===== config.mk =====
export PLATFORM = ihp-sg13g2
export DESIGN_NAME = sifh_ctrl
export DESIGN_NICKNAME = d
export VERILOG_FILES = /design/src/rtl/sifh_ctrl.sv
export SDC_FILE = /design/constraint.sdc
export NUM_CORES = 1
export LEC_CHECK = 0
export BUFFER_PORTS_ARGS = -buffer_cell sg13g2_buf_2
export CORE_AREA = 22 22 162 165
export DETAILED_ROUTE_END_ITERATION = 10
export DIE_AREA = 0 0 184 187
export PLACE_DENSITY = 0.82
export SYNTH_ARGS = -nofsm -noshare
export SYNTH_HDL_FRONTEND = slang
export SYNTH_SLANG_ARGS = --single-unit

===== constraint.sdc =====
create_clock -name clk -period 3.1 [get_ports clk]
set_clock_uncertainty 0.2 [all_clocks]
set_input_delay 0.155 -clock clk [delete_from_list [all_inputs] [get_ports clk]]
set_output_delay 0.155 -clock clk [all_outputs]
set_load 0.05 [all_outputs]

===== src/rtl/sifh_ctrl.sv =====
// Two-pass histogram peak finder for TDC timestamps: a coarse pass locates the busiest
// upper-bit bin, then a fine pass histograms the lower bits inside that coarse bin.
module sifh_ctrl #(
    parameter int NP        = 10,
    parameter int RAM_ADDR  = 6,
    parameter int CNT_W     = 8,
    parameter int N_SAMPLES = 16
) (
    input  logic                clk,
    input  logic                res,
    input  logic                start,
    input  logic                data_valid,
    input  logic [NP-1:0]       data,
    input  logic [CNT_W-1:0]    counts,
    output logic [RAM_ADDR-1:0] waddr,
    output logic [RAM_ADDR-1:0] raddr,
    output logic                wEnable,
    output logic                rEnable,
    output logic                writeFlag,
    output logic                readFlag,
    output logic [CNT_W-1:0]    newCounts,
    output logic                busy,
    output logic                done,
    output logic [NP-1:0]       result,
    output logic [CNT_W-1:0]    peak_count
);

    localparam int FW   = NP - RAM_ADDR;
    localparam int BINS = 2 ** RAM_ADDR;
    localparam int SW   = $clog2(N_SAMPLES + 1);
    localparam logic [RAM_ADDR-1:0] LAST_ADDR = {RAM_ADDR{1'b1}};
    localparam logic [RAM_ADDR:0]   RD_LAST   = (RAM_ADDR+1)'(BINS - 1);
    localparam logic [RAM_ADDR:0]   RD_END    = (RAM_ADDR+1)'(BINS);
    localparam logic [SW-1:0]       N_BEATS   = SW'(N_SAMPLES);
    localparam logic [CNT_W-1:0]    CNT_MAX   = {CNT_W{1'b1}};

    if (FW > RAM_ADDR || FW < 1) begin : g_bad_widths
        $error("sifh_ctrl: NP-RAM_ADDR must lie in 1..RAM_ADDR");
    end

    typedef enum logic [1:0] {IDLE, CLEAR, HIST, PEAK} state_t;

    state_t              state;
    logic                pass2;
    logic [SW-1:0]       beat_cnt;
    logic [1:0]          drain;
    logic [RAM_ADDR-1:0] coarse_peak;
    logic                vld_p0, vld_p1;
    logic [RAM_ADDR-1:0] bin_p0, bin_p1;
    logic [RAM_ADDR-1:0] waddr_p2;
    logic [CNT_W-1:0]    wdata_p2;
    logic [RAM_ADDR:0]   rd_cnt;
    logic [CNT_W-1:0]    max_cnt;
    logic [RAM_ADDR-1:0] max_idx;

    logic [RAM_ADDR-1:0] coarse_in, bin_in, pk_idx, fin_idx;
    logic [CNT_W-1:0]    operand, fin_cnt;
    logic                beat, in_win, pk_upd;

    function automatic logic [CNT_W-1:0] sat_inc(input logic [CNT_W-1:0] v);
        return (v == CNT_MAX) ? v : v + CNT_W'(1);
    endfunction

    // The RAM read is read-first and the increment is registered, so a bin's latest
    // value may still sit in either of the last two write beats rather than in counts.
    always_comb begin
        coarse_in = data[NP-1 -: RAM_ADDR];
        bin_in    = pass2 ? RAM_ADDR'(data[FW-1:0]) : coarse_in;
        in_win    = !pass2 || (coarse_in == coarse_peak);
        beat      = (state == HIST) && data_valid && (beat_cnt != N_BEATS);
        operand   = counts;
        if (bin_p1 == waddr)
            operand = newCounts;
        else if (bin_p1 == waddr_p2)
            operand = wdata_p2;
        pk_idx  = rd_cnt[RAM_ADDR-1:0] - RAM_ADDR'(1);
        pk_upd  = (rd_cnt != '0) && (counts > max_cnt);
        fin_cnt = pk_upd ? counts : max_cnt;
        fin_idx = pk_upd ? pk_idx : max_idx;
    end

    always_ff @(posedge clk) begin
        // p0: bin whose read is on the RAM port; p1: its count is back; p2: last write beat
        bin_p0   <= bin_in;
        bin_p1   <= bin_p0;
        waddr_p2 <= waddr;
        wdata_p2 <= newCounts;
        if (res) begin
            state       <= IDLE;
            pass2       <= 1'b0;
            busy        <= 1'b0;
            done        <= 1'b0;
            result      <= '0;
            peak_count  <= '0;
            waddr       <= '0;
            raddr       <= '0;
            newCounts   <= '0;
            wEnable     <= 1'b0;
            rEnable     <= 1'b1;
            writeFlag   <= 1'b0;
            readFlag    <= 1'b0;
            vld_p0      <= 1'b0;
            vld_p1      <= 1'b0;
            beat_cnt    <= '0;
            drain       <= '0;
            coarse_peak <= '0;
            rd_cnt      <= '0;
            max_cnt     <= '0;
            max_idx     <= '0;
        end else begin
            done   <= 1'b0;
            vld_p0 <= beat && in_win;
            vld_p1 <= vld_p0;
            case (state)
                IDLE: begin
                    if (start) begin
                        state     <= CLEAR;
                        pass2     <= 1'b0;
                        busy      <= 1'b1;
                        waddr     <= '0;
                        newCounts <= '0;
                        wEnable   <= 1'b1;
                        writeFlag <= 1'b1;
                    end
                end
                CLEAR: begin
                    if (waddr == LAST_ADDR) begin
                        state     <= HIST;
                        wEnable   <= 1'b0;
                        writeFlag <= 1'b0;
                        beat_cnt  <= '0;
                        drain     <= '0;
                    end else begin
                        waddr <= waddr + RAM_ADDR'(1);
                    end
                end
                HIST: begin
                    if (beat)
                        beat_cnt <= beat_cnt + SW'(1);
                    if (beat && in_win)
                        raddr <= bin_in;
                    readFlag <= beat && in_win;
                    rEnable  <= !(beat && in_win);
                    if (vld_p1) begin
                        waddr     <= bin_p1;
                        newCounts <= sat_inc(operand);
                        wEnable   <= 1'b1;
                        writeFlag <= 1'b1;
                    end else begin
                        wEnable   <= 1'b0;
                        writeFlag <= 1'b0;
                    end
                    if (beat_cnt == N_BEATS) begin
                        if (drain == 2'd2) begin
                            state    <= PEAK;
                            raddr    <= '0;
                            readFlag <= 1'b1;
                            rEnable  <= 1'b0;
                            rd_cnt   <= '0;
                            max_cnt  <= '0;
                            max_idx  <= '0;
                        end else begin
                            drain <= drain + 2'd1;
                        end
                    end
                end
                PEAK: begin
                    rd_cnt  <= rd_cnt + (RAM_ADDR+1)'(1);
                    max_cnt <= fin_cnt;
                    max_idx <= fin_idx;
                    if (rd_cnt < RD_LAST) begin
                        raddr <= raddr + RAM_ADDR'(1);
                    end else begin
                        readFlag <= 1'b0;
                        rEnable  <= 1'b1;
                    end
                    if (rd_cnt == RD_END) begin
                        if (!pass2) begin
                            coarse_peak <= fin_idx;
                            pass2       <= 1'b1;
                            state       <= CLEAR;
                            waddr       <= '0;
                            newCounts   <= '0;
                            wEnable     <= 1'b1;
                            writeFlag   <= 1'b1;
                        end else begin
                            result     <= {coarse_peak, fin_idx[FW-1:0]};
                            peak_count <= fin_cnt;
                            done       <= 1'b1;
                            busy       <= 1'b0;
                            pass2      <= 1'b0;
                            state      <= IDLE;
                        end
                    end
                end
                default: state <= IDLE;
            endcase
        end
    end

endmodule


## Word level (Yosys, flattened, before mapping)

Index checks and enable logic that the tools add are counted.

- Register bits after elaboration: 108
- Bits of input ports: 22

- Reduce and logical (&&, ||, !) cells: 27
- $add $sub $neg: 7
- Bitwise operators: 3
- Order comparisons: 2
- Equal/unequal tests: 25
- Muxes and demuxes: 67

Operators by type and width:

| kind | number |
|---|---|
| $mux W8 | 10 |
| $mux W6 | 13 |
| $pmux W6 S2 | 2 |
| $pmux W6 S4 | 1 |
| $pmux W8 S3 | 1 |
| $ne A2 B2 Y1 const B | 11 |
| $eq A6 B6 Y1 | 3 |
| $mux W1 | 18 |
| $mux W2 | 8 |
| $pmux W8 S2 | 1 |
| $reduce_and A3 Y1 | 5 |
| $reduce_and A5 Y1 | 3 |
| $mux W7 | 2 |
| $pmux W7 S2 | 1 |
| $add A6 B1 Y6 const B | 2 |
| $reduce_and A4 Y1 | 3 |
| $mux W5 | 2 |
| $pmux W5 S2 | 1 |
| $add A8 B1 Y8 const B | 1 |
| $eq A8 B8 Y1 const B | 1 |
| $gt A8 B8 Y1 | 1 |
| $pmux W1 S2 | 4 |
| $pmux W2 S4 | 1 |
| $add A7 B1 Y7 const B | 1 |
| 23 further kinds | 35 |

## Longest topological paths before layout

Gate-level depths: netlist of run 1.

- Depth in word-level cells: 8
- Gate-level depth with buffers: 10
- Mapped depth without buffers: 7

## Worst setup path before layout of run 1

Ideal clock, no wire load.

- Kind: register -> register
- Start: reg waddr[4]
- End: reg newCounts[2]
- Cell stages (with the launch flop): 10
- Arrival time: 1.387 ns
- Slack: 1.394 ns
- Path buffers: 2
- Library setup time: 0.119 ns
- Period minus slack after synthesis: 1.706 ns
- Path through: dfrbpq_1 xnor2_1 and4_1 buf_2 a22oi_1 a22oi_1 nand4_1 buf_4 a21oi_1 a21o_1

- Word-level cells in the longest chain between the ends: 6
- Elaborated cells between the ends (all ways): 7
- Those cells by class: add/sub: 1; eq/ne: 2; mux: 4

Ends and longest elaborated chain:

| what | line | source |
|---|---|---|
| from (decl) | 15 | `output logic [RAM_ADDR-1:0] waddr,` |
| from (signal assigned) | 134 | `waddr <= waddr + RAM_ADDR'(1);` |
| from (signal assigned) | 145 | `waddr <= bin_p1;` |
| $eq A6 B6 Y1 (*) | 72 | `if (bin_p1 == waddr)` |
| $mux W8 (*) | 72 |  |
| $add A8 B1 Y8 or $eq A8 B8 Y1 (tied branches) | 61 | `return (v == CNT_MAX) ? v : v + CNT_W'(1);` |
| $mux W8 (*) | 61 |  |
| $mux W8 (*) | 144 | `if (vld_p1) begin` |
| $pmux W8 S3 (*) | 114 | `case (state)` |
| to (signal assigned) | 146 | `newCounts <= sat_inc(operand);` |
| to (decl) | 21 | `output logic [CNT_W-1:0] newCounts,` |

Every way passes the cells marked *; elsewhere a longest branch is shown, timed or not. The select of a mux whose other input is x is not followed.
A chain may end at the register's enable or synchronous reset.

## Worst setup path after layout of run 1

- Start: in counts[2]
- End: reg max_idx[5]

- Word-level cells in the longest chain between the ends: 4

Ends and longest elaborated chain:

| what | line | source |
|---|---|---|
| from (decl) | 14 | `input logic [CNT_W-1:0] counts,` |
| $gt A8 B8 Y1 | 77 | `pk_upd = (rd_cnt != '0) && (counts > max_cnt);` |
| $logic_and A1 B1 Y1 | 77 |  |
| $mux W6 | 79 | `fin_idx = pk_upd ? pk_idx : max_idx;` |
| $pmux W6 S2 | 114 |  |
| to (signal assigned) | 170 | `max_idx <= fin_idx;` |
| to (decl) | 54 | `logic [RAM_ADDR-1:0] max_idx;` |

No other way between the ends.

==> results.py, run 1 <==
metrics = {
    "sta": {
        "min_period_ps": 2200,
        "timing.fmax_ghz": 0.455,
        "fin_setup_tns_ps": 0,
        "drv_fanout": 1,
        "setup_viol": 0,
        "rsz0062_at_grt": "false",
        "slew_violations": 0,
        "relSlewSlack_pct": 84.6,
        "finalHoldViolCount": 0,
        "finalCritPeriodShare_pct": 71.0,
        "worstMarginPinSlew_ps": 386,
    },
    "setup_path": {
        "critPathLaunchType": "primary input",
        "slowest_delay_ps": 350,
        "path_cells": "dlygate4sd3_1 > buf_2 > nor2b_2 > o21ai_1 > nor3_1 > o21ai_1 > a221oi_1 > buf_1 > buf_1 > mux2_1 > a21o_1",
        "cp_data_arrival_time_ps": 2180,
        "worst_setup_path_end_kind": "register",
        "crit_required_ps": 3080,
        "path_class": "in -> reg",
        "r2r-start": "state[0]",
        "critPathLaunch": "counts[2]",
        "critPathSlowestCell": "dlygate4sd3_1",
        "worst-path-max-fanout": 8,
    },
    "grt": {
        "grt_pass1_vias": 5698,
        "grt_overflow": 0,
        "grt_pass1_wl_mm": 36.4,
        "grt_max_degree": 17,
        "track_usage_pct": 9.12,
        "grt_antenna_before_repair": 0,
    },
    "finish": {
        "diodes": 0,
        "nets": 957,
        "area.growth.synth_to_final_pct": 18.6,
        "regArea_mm2": 0.00529,
        "final_util_pct": 70.0,
        "drive_above_1_share_pct": 10.8,
        "fillers": 906,
        "multi_input_area_mm2": 0.00542,
    },
    "routing": {
        "wl_per_cell_um": 24.5,
        "vias_per_cell": 6.23,
        "drc": 0,
        "drtIter0Drc": 342,
        "wl_mm": 23.0,
        "vias": 5841,
        "antenna_left": 0,
        "detail_route.first_pass.iterations": 5,
    },
    "floorplan": {
        "initial_utilization_pct": 59.0,
        "die_h_um": 187,
        "fp.dieW_um": 184,
        "die_area_mm2": 0.0344,
        "row_count": 37,
        "core_area_mm2": 0.0195,
        "ioPinCount": 66,
        "n_tap_cell": 0,
    },
    "clocking": {
        "cts_setup_buffers": 0,
        "cts_buffers": 17,
        "h-tree-depth": 4,
        "insertion_delay_ps": 300,
        "cts_sinks": 108,
        "clock_path_buffers": 2,
        "cts_tree": "done",
        "root_buffer": "buf_8",
        "path_clk_slew_ps": 30,
    },
    "power_and_ir_drop": {
        "pwr_density_cell_mw_per_mm2": 239,
        "leakage_nw": 448,
        "p_total_mw": 3.27,
        "vdd_drop_max_uv": 7000,
    },
    "synthesis": {
        "ys_seq_area_share_pct": 45.9,
        "yosysWarningCount": 1,
        "synth.area.top_cells": "dfrbpq_1, a21oi_1, o21ai_1, nand2_1, xnor2_1",
        "yosysUniqueCellTypes": 37,
        "synth_area_per_cell_um2": 15.6,
        "netlist_area_mm2": 0.0115,
        "yosys_register_bits": 108,
        "synthMostInstantiatedCell": "dfrbpq_1",
        "yosysTopAreaCell": "dfrbpq_1",
        "synthCells": 741,
        "synth_ff_type": "dfrbpq_1",
        "yosysTopAreaCellShare_pct": 45.9,
        "synthTopCellsByCount": "dfrbpq_1, a21oi_1, nand2_1",
    },
    "run_status": {
        "failed_checks": "max-fanout violations",
        "status": "complete, but fails checks",
    },
    "placed_design": {
        "dpl.hpwl_mm": 17.4,
        "gp_congestion": 0.500,
        "port_buffers": 65,
    },
    "min_path": {
        "hp-class": "reg -> reg",
        "hold_start": "bin_p0[4]",
    },
    "run": {
        "drv_cap": 0,
    },
}
==> cell type report <==
| cell class | count | area share, % |
|---|---|---|
| Clock buffer | 17 | 5.48 |
| Clock inverter | 4 | 0.159 |
| Inverter | 29 | 1.15 |
| Multi-Input combinational cell | 540 | 39.6 |
| Sequential cell | 108 | 38.7 |
| Tie cell | 108 | 5.73 |
| Timing Repair Buffer | 131 | 9.15 |
==> routing by layer <==
metal / up-vias / routed length (µm) / track usage (%)
Metal3: 294 / 9440 / 13.0
Metal4: 6 / 1660 / 0.804
Metal2: 2630 / 11900 / 24.2
Metal1: 2911 / - / -
Metal5: - / 30 / 0
==> path summary, 6_finish.rpt <==
check | endpoint | slack, ps | depth (start not counted)
max | max_idx[5] | 900 | 11
min | bin_p1[4] | 1 | 0
max reg2reg | max_cnt[7] | 960 | 8
min reg2reg | bin_p1[4] | 1 | 0
==> cells in the final DEF, fill, tap and decap left out, types with 12 or more instances in the layout <==
cell type      instances
a21o_1                26
a21oi_1               70
a22oi_1               21
and2_1                17
buf_1                 46
buf_16                16
buf_2                 65
dfrbpq_1             108
dlygate4sd3_1         20
inv_1                 33
mux2_1                14
nand2_1               66
nand2b_1              17
nand3_1               34
nand4_1               21
nor2_1                54
nor2b_1               25
nor3_1                31
o21ai_1               56
tiehi                108
xnor2_1               28
xor2_1                12
==> per-stage QoR <==
stage / hold WS [ps] / cells / setup WS [ps] / area [µm²]
after floorplan: -16.4 / 848 / 1390 / 12300
after global placement: -8.74 / 896 / 1070 / 12600
after detailed placement: -8.64 / 896 / 962 / 12600
after CTS: 0.535 / 937 / 951 / 13700
after global routing: 5.08 / 937 / 773 / 13700
final: 1.32 / 937 / 900 / 13700
==> power by group <==
part / internal [mW] / switching (mW) / total, mW
logic: 0.0676 / 0.111 / 0.179
clock network: 0.776 / 0.393 / 1.17
registers: 1.90 / 0.0138 / 1.92
total: 2.75 / 0.518 / 3.27
==> critical path: cells and delay by family <==
kind | cells | cell delay, ps
mux | 1 | 190
compound gates | 4 | 660
simple gates | 2 | 300
buf+inv | 4 | 890
==> state kept, by name (all words and copies together), names as in the netlist <==
| signal | flops |
|---|---|
| bin_p1 | 6 |
| waddr_p2 | 6 |
| raddr | 6 |
| waddr | 6 |
| rd_cnt | 7 |
| rEnable | 1 |
| result | 10 |
| done | 1 |
| peak_count | 8 |
| vld_p1 | 1 |
| state | 2 |
| newCounts | 8 |
| max_cnt | 8 |
| wdata_p2 | 8 |
| bin_p0 | 6 |
| drain | 2 |
| coarse_peak | 6 |
| pass2 | 1 |
| readFlag | 1 |
| busy | 1 |
| beat_cnt | 5 |
| writeFlag | 1 |
| max_idx | 6 |
| vld_p0 | 1 |
==> kinds of logic after synthesis <==
family / Yosys count / share of synthesized area (%)
AOI/OAI and AO/OA: 180 / 15.6
xor gates and xnor gates: 40 / 5.04
buffers and inverters: 92 / 7.05
DFF: 108 / 45.9
muxes: 14 / 2.20
other: 1 / 0.0630
and+or+nand+nor: 306 / 24.1
==> what timing repair did <==
item,4_1_cts,5_1_grt
endpoints found under the hold margin,21,0
hold buffers,20,0
gates resized for setup,0,0
Power figures use the tool's default switching activity.
==> inputs of run 2 (changes only) <==
Clock period 3.1 ns to 2.3 ns, I/O delays scaled along.
==> results.py, run 2 (synthesis gave the netlist of run 1 again) <==
metrics = {
    "setup_path": {
        "reg2reg_depth": 8,
        "slowest_delay_ps": 380,
        "critPathLaunch": "state[1]",
        "rr_endpoint": "max_cnt[7]",
        "r2r_slack_ps": 190,
        "worst_setup_path_end_kind": "register",
        "worst-path-max-fanout": 8,
        "cp_data_arrival_time_ps": 2080,
        "critPathLaunchType": "register",
        "crit_family": "buffers and inverters",
        "critPathSlowestCell": "dlygate4sd3_1",
        "r2r-start": "state[1]",
        "cp_common_cell": "buf_1",
        "path_cells": "buf_1 > inv_1 > nor2_2 > buf_1 > buf_1 > nand3_1 > a21oi_1 > dlygate4sd3_1",
        "crit_required_ps": 2270,
        "path_class": "reg -> reg",
        "crit_buf_inv": 5,
    },
    "sta": {
        "finalHoldViolCount": 0,
        "timing.fmax_ghz": 0.474,
        "slew_violations": 0,
        "fin_setup_tns_ps": 0,
        "min_period_ps": 2110,
        "setup_viol": 0,
        "rsz0062_at_grt": "false",
        "drv_fanout": 1,
        "finalCritPeriodShare_pct": 91.7,
        "relSlewSlack_pct": 84.8,
        "setup_ws_ps": 191,
        "worstMarginPinSlew_ps": 381,
    },
    "grt": {
        "track_usage_pct": 9.21,
        "grt_pass1_wl_mm": 37.1,
        "grt_antenna_before_repair": 0,
        "grt_overflow": 0,
        "grt_max_degree": 17,
        "grt_pass1_vias": 5752,
    },
    "clocking": {
        "root_buffer": "buf_8",
        "cts_tree": "done",
        "h-tree-depth": 4,
        "insertion_delay_ps": 300,
        "cts_buffers": 17,
        "clock_path_buffers": 2,
        "path_clk_slew_ps": 30,
        "cts_sinks": 108,
    },
    "finish": {
        "diodes": 0,
        "multi_input_area_mm2": 0.00542,
        "fillers": 910,
        "regArea_mm2": 0.00529,
        "nets": 964,
        "drive_above_1_share_pct": 11.0,
        "final_util_pct": 70.4,
        "final_cell_mix": "dfrbpq_1, tiehi, a21oi_1",
        "largest_reg_flops": 10,
        "area.growth.synth_to_final_pct": 19.3,
        "top_register": "result",
    },
    "floorplan": {
        "die_h_um": 187,
        "ioPinCount": 66,
        "fp.dieW_um": 184,
        "n_tap_cell": 0,
        "row_count": 37,
        "die_area_mm2": 0.0344,
        "core_area_mm2": 0.0195,
        "initial_utilization_pct": 59.0,
    },
    "power_and_ir_drop": {
        "vdd_drop_max_uv": 4750,
        "clockPowerShare_pct": 35.8,
        "pwr_density_cell_mw_per_mm2": 321,
        "swShare_pct": 15.9,
        "p_seq_share_pct": 58.6,
        "p_int_mw": 3.71,
        "leakage_nw": 445,
        "p_comb_share_pct": 5.6,
        "power.net_switching_mw": 0.702,
    },
    "routing": {
        "antenna_left": 0,
        "drtIter0Drc": 474,
        "wl_mm": 23.4,
        "vias": 5822,
        "vias_per_cell": 6.17,
        "drc": 0,
        "detail_route.first_pass.iterations": 4,
        "wl_per_cell_um": 24.8,
    },
    "placed_design": {
        "gp_congestion": 0.494,
        "dpl_worst_slack_ps": 290,
        "dpl.hpwl_mm": 17.7,
        "port_buffers": 65,
    },
    "min_path": {
        "hold_start": "bin_p0[5]",
        "min_to": "bin_p1[5]",
        "holdPathStages": 0,
        "hp-class": "reg -> reg",
    },
    "run_status": {
        "failed_checks": "max-fanout violations",
        "status": "complete, but fails checks",
    },
    "run": {
        "drv_cap": 0,
    },
}
-- run 2: cell count changes in the layout (fill, tap and decap cells not counted) --
| cell | previous run | this run |
|---|---|---|
| nor2_1 | 54 | 53 |
| nor2_2 | 2 | 3 |
| buf_2 | 65 | 67 |
| dlygate4sd3_1 | 20 | 22 |
| buf_1 | 46 | 49 |
-- run 2: final cells by class --
class | instances | area share, %
Tie cell | 108 | 5.70
Inverter | 29 | 1.15
Sequential cell | 108 | 38.5
Timing Repair Buffer | 138 | 9.62
Clock buffer | 17 | 5.45
Multi-Input combinational cell | 540 | 39.4
Clock inverter | 4 | 0.158
-- run 2: metal layers --
layer	vias up	wire, µm	GRT usage [%]
Metal2	2701	12700	24.9
Metal5	-	0	0
Metal3	194	9550	13.2
Metal1	2927	-	-
Metal4	0	1100	0.308
-- run 2: what timing repair did --
item / in CTS / in global routing
endpoints found under the hold margin: 26 / 0
endpoints found under the setup margin: 0 / 1
hold buffers: 22 / 0
setup buffers: 0 / 2
resized for setup: 0 / 1
-- run 2: worst max-delay path by stage --
stage / depth (start not counted) / endpoint / slack [ps]
floorplan: 9 / newCounts[2] / 590
global placement: 11 / result[0] / 440
detailed placement: 11 / result[0] / 290
CTS: 7 / max_cnt[7] / 150
global route: 8 / max_cnt[7] / 60
finish: 8 / max_cnt[7] / 190
-- run 2: stage by stage --
stage	hold slack [ps]	total power, mW	cells	area, µm²
global route	10.3	4.51	944	13700
CTS	4.74	4.42	942	13700
detailed placement	-9.54	2.82	899	12600
finish	6.30	4.41	944	13700
global placement	-10.1	2.82	899	12600
floorplan	-16.4	2.78	848	12300
-- run 2: power groups by stage --
stage	clock network, mW	logic (mW)	registers (mW)
6_report	1.58	0.245	2.58
5_1_grt	1.65	0.266	2.59
4_1_cts	1.60	0.237	2.58
3_5_place_dp	0	0.214	2.61
3_3_place_gp	0	0.208	2.61
2_1_floorplan	0	0.162	2.62
==> inputs of run 3 (changes only) <==
Settings changed: ABC_AREA set to 1, CORE_AREA 22 22 162 165 to 22 22 155 158, DIE_AREA 0 0 184 187 to 0 0 177 180, PLACE_DENSITY 0.82 to 0.81.
==> results.py, run 3 <==
metrics = {
    "grt": {
        "grt_pass1_wl_mm": 31.1,
        "grt_overflow": 0,
        "grt_pass1_vias": 4945,
        "track_usage_pct": 8.29,
        "grt_antenna_before_repair": 0,
        "grt_max_degree": 17,
    },
    "clocking": {
        "cts_buffers": 17,
        "h-tree-depth": 4,
        "cts_sinks": 108,
        "path_clk_slew_ps": 40,
        "cts_tree": "done",
        "clock_path_buffers": 2,
        "insertion_delay_ps": 340,
        "root_buffer": "buf_4",
        "ctsResizeCount": 0,
    },
    "sta": {
        "rsz0062_at_grt": "false",
        "setup_viol": 0,
        "timing.fmax_ghz": 0.493,
        "fin_setup_tns_ps": 0,
        "finalCritPeriodShare_pct": 88.1,
        "min_period_ps": 2030,
        "worstMarginPinSlew_ps": 322,
        "slew_violations": 0,
        "finalHoldViolCount": 0,
        "relSlewSlack_pct": 87.1,
        "drv_fanout": 1,
    },
    "floorplan": {
        "initial_utilization_pct": 57.5,
        "row_count": 35,
        "core_area_mm2": 0.0175,
        "fp.dieW_um": 177,
        "n_tap_cell": 0,
        "die_h_um": 180,
        "ioPinCount": 66,
        "die_area_mm2": 0.0319,
    },
    "synthesis": {
        "yosysTopAreaCell": "dfrbpq_1",
        "yosysTopAreaCellShare_pct": 52.5,
        "synth_ff_type": "dfrbpq_1",
        "synth_area_per_cell_um2": 14.7,
        "yosys_register_bits": 108,
        "synthMostInstantiatedCell": "nand2_1",
        "synthTopCellsByCount": "nand2_1, dfrbpq_1, inv_1",
        "synth.area.top_cells": "dfrbpq_1, nand2_1, a21oi_1, o21ai_1, inv_1",
        "yosysUniqueCellTypes": 31,
        "synthCells": 687,
        "ys_seq_area_share_pct": 52.5,
        "netlist_area_mm2": 0.0101,
        "yosysWarningCount": 1,
    },
    "power_and_ir_drop": {
        "p_total_mw": 5.36,
        "leakage_nw": 390,
        "vdd_drop_max_uv": 5410,
        "pwr_density_cell_mw_per_mm2": 435,
    },
    "run": {
        "drv_cap": 0,
    },
    "min_path": {
        "hp-class": "reg -> reg",
        "holdPathStages": 0,
    },
    "finish": {
        "diodes": 0,
        "area.growth.synth_to_final_pct": 22.4,
        "nets": 935,
        "final_util_pct": 70.4,
        "drive_above_1_share_pct": 12.0,
        "final_cell_mix": "nand2_1, dfrbpq_1, tiehi",
        "layout_commonest_cell": "nand2_1",
        "fillers": 824,
        "top_register": "result",
        "final-instance-count-excl-fill": 915,
        "largest_reg_flops": 10,
    },
    "setup_path": {
        "reg2reg_depth": 16,
        "cp_data_arrival_time_ps": 2040,
        "worst_setup_path_end_kind": "register",
        "critPathLaunchType": "register",
        "r2r_slack_ps": 270,
        "worst-path-max-fanout": 8,
        "crit_required_ps": 2320,
        "path_class": "reg -> reg",
    },
    "placed_design": {
        "port_buffers": 65,
        "gp_congestion": 0.537,
        "dpl.cell_count": 868,
        "dpl.hpwl_mm": 14.9,
    },
    "routing": {
        "vias": 5091,
        "detail_route.first_pass.iterations": 4,
        "wl_per_cell_um": 21.1,
        "wl_mm": 19.3,
        "drc": 0,
        "antenna_left": 0,
        "vias_per_cell": 5.56,
        "drtIter0Drc": 225,
    },
    "run_status": {
        "status": "complete, but fails checks",
        "failed_checks": "max-fanout violations",
    },
}
run 3: critical path: stages, from the launching register on:
cell	delay, ps
dfrbpq_1	220
nor2_2	110
nand2_1	110
nor2_2	90
nand2_1	80
nor2_1	100
nand2_1	110
nand2_1	50
nand2_1	80
inv_1	60
o21ai_1	80
nor2_1	140
nand2_1	80
inv_1	80
buf_1	160
buf_1	110
a21oi_1	60
run 3: layout make-up:
cell class	count	area, µm²	area share, %
Clock buffer	17	392	3.18
Clock inverter	4	21.8	0.176
Inverter	90	501	4.06
Multi-Input combinational cell	463	4090	33.1
Sequential cell	108	5290	42.9
Tie cell	108	784	6.35
Timing Repair Buffer	125	1260	10.2
run 3: path summary, 6_finish.rpt:
path / startpoint / endpoint
max: rd_cnt[0] / waddr[4]
min: bin_p0[1] / bin_p1[1]
max reg2reg: rd_cnt[0] / waddr[4]
min reg2reg: bin_p0[1] / bin_p1[1]
run 3: cell families after synthesis:
logic type	count (synthesis)	synth area share, %
AO/OA/AOI/OAI	168	15.9
XOR/XNOR	16	2.30
buffers and inverters	115	6.93
flip-flops	108	52.5
multiplexers	1	0.180
other	1	0.0720
AND/OR/NAND/NOR	278	22.2
run 3: layer usage:
metal	vias up	wire (µm)	global-route usage (%)
Metal3	214	7990	12.3
Metal5	-	0	0
Metal4	0	1290	0.640
Metal1	2667	-	-
Metal2	2210	10000	21.2
run 3: timing repair:
item / CTS / global route
endpoints found under the hold margin: 57 / 0
endpoints found under the setup margin: 0 / 1
setup buffers: 0 / 1
hold buffers: 25 / 0
run 3: per-stage QoR:
stage          hold slack (ps)  setup WS [ps]  cell area [µm²]
4_1_cts                  0.612            236            12300
5_1_grt                   6.75           73.1            12300
3_3_place_gp             -14.9            330            11500
6_report                0.0983            273            12300
2_1_floorplan            -16.4            382            10900
3_5_place_dp             -15.8            257            11500
run 3: report_power, final:
group	switching (mW)	internal [mW]
sequential	0.140	2.91
combinational	0.911	0.437
clock	0.436	0.530
total	1.49	3.87
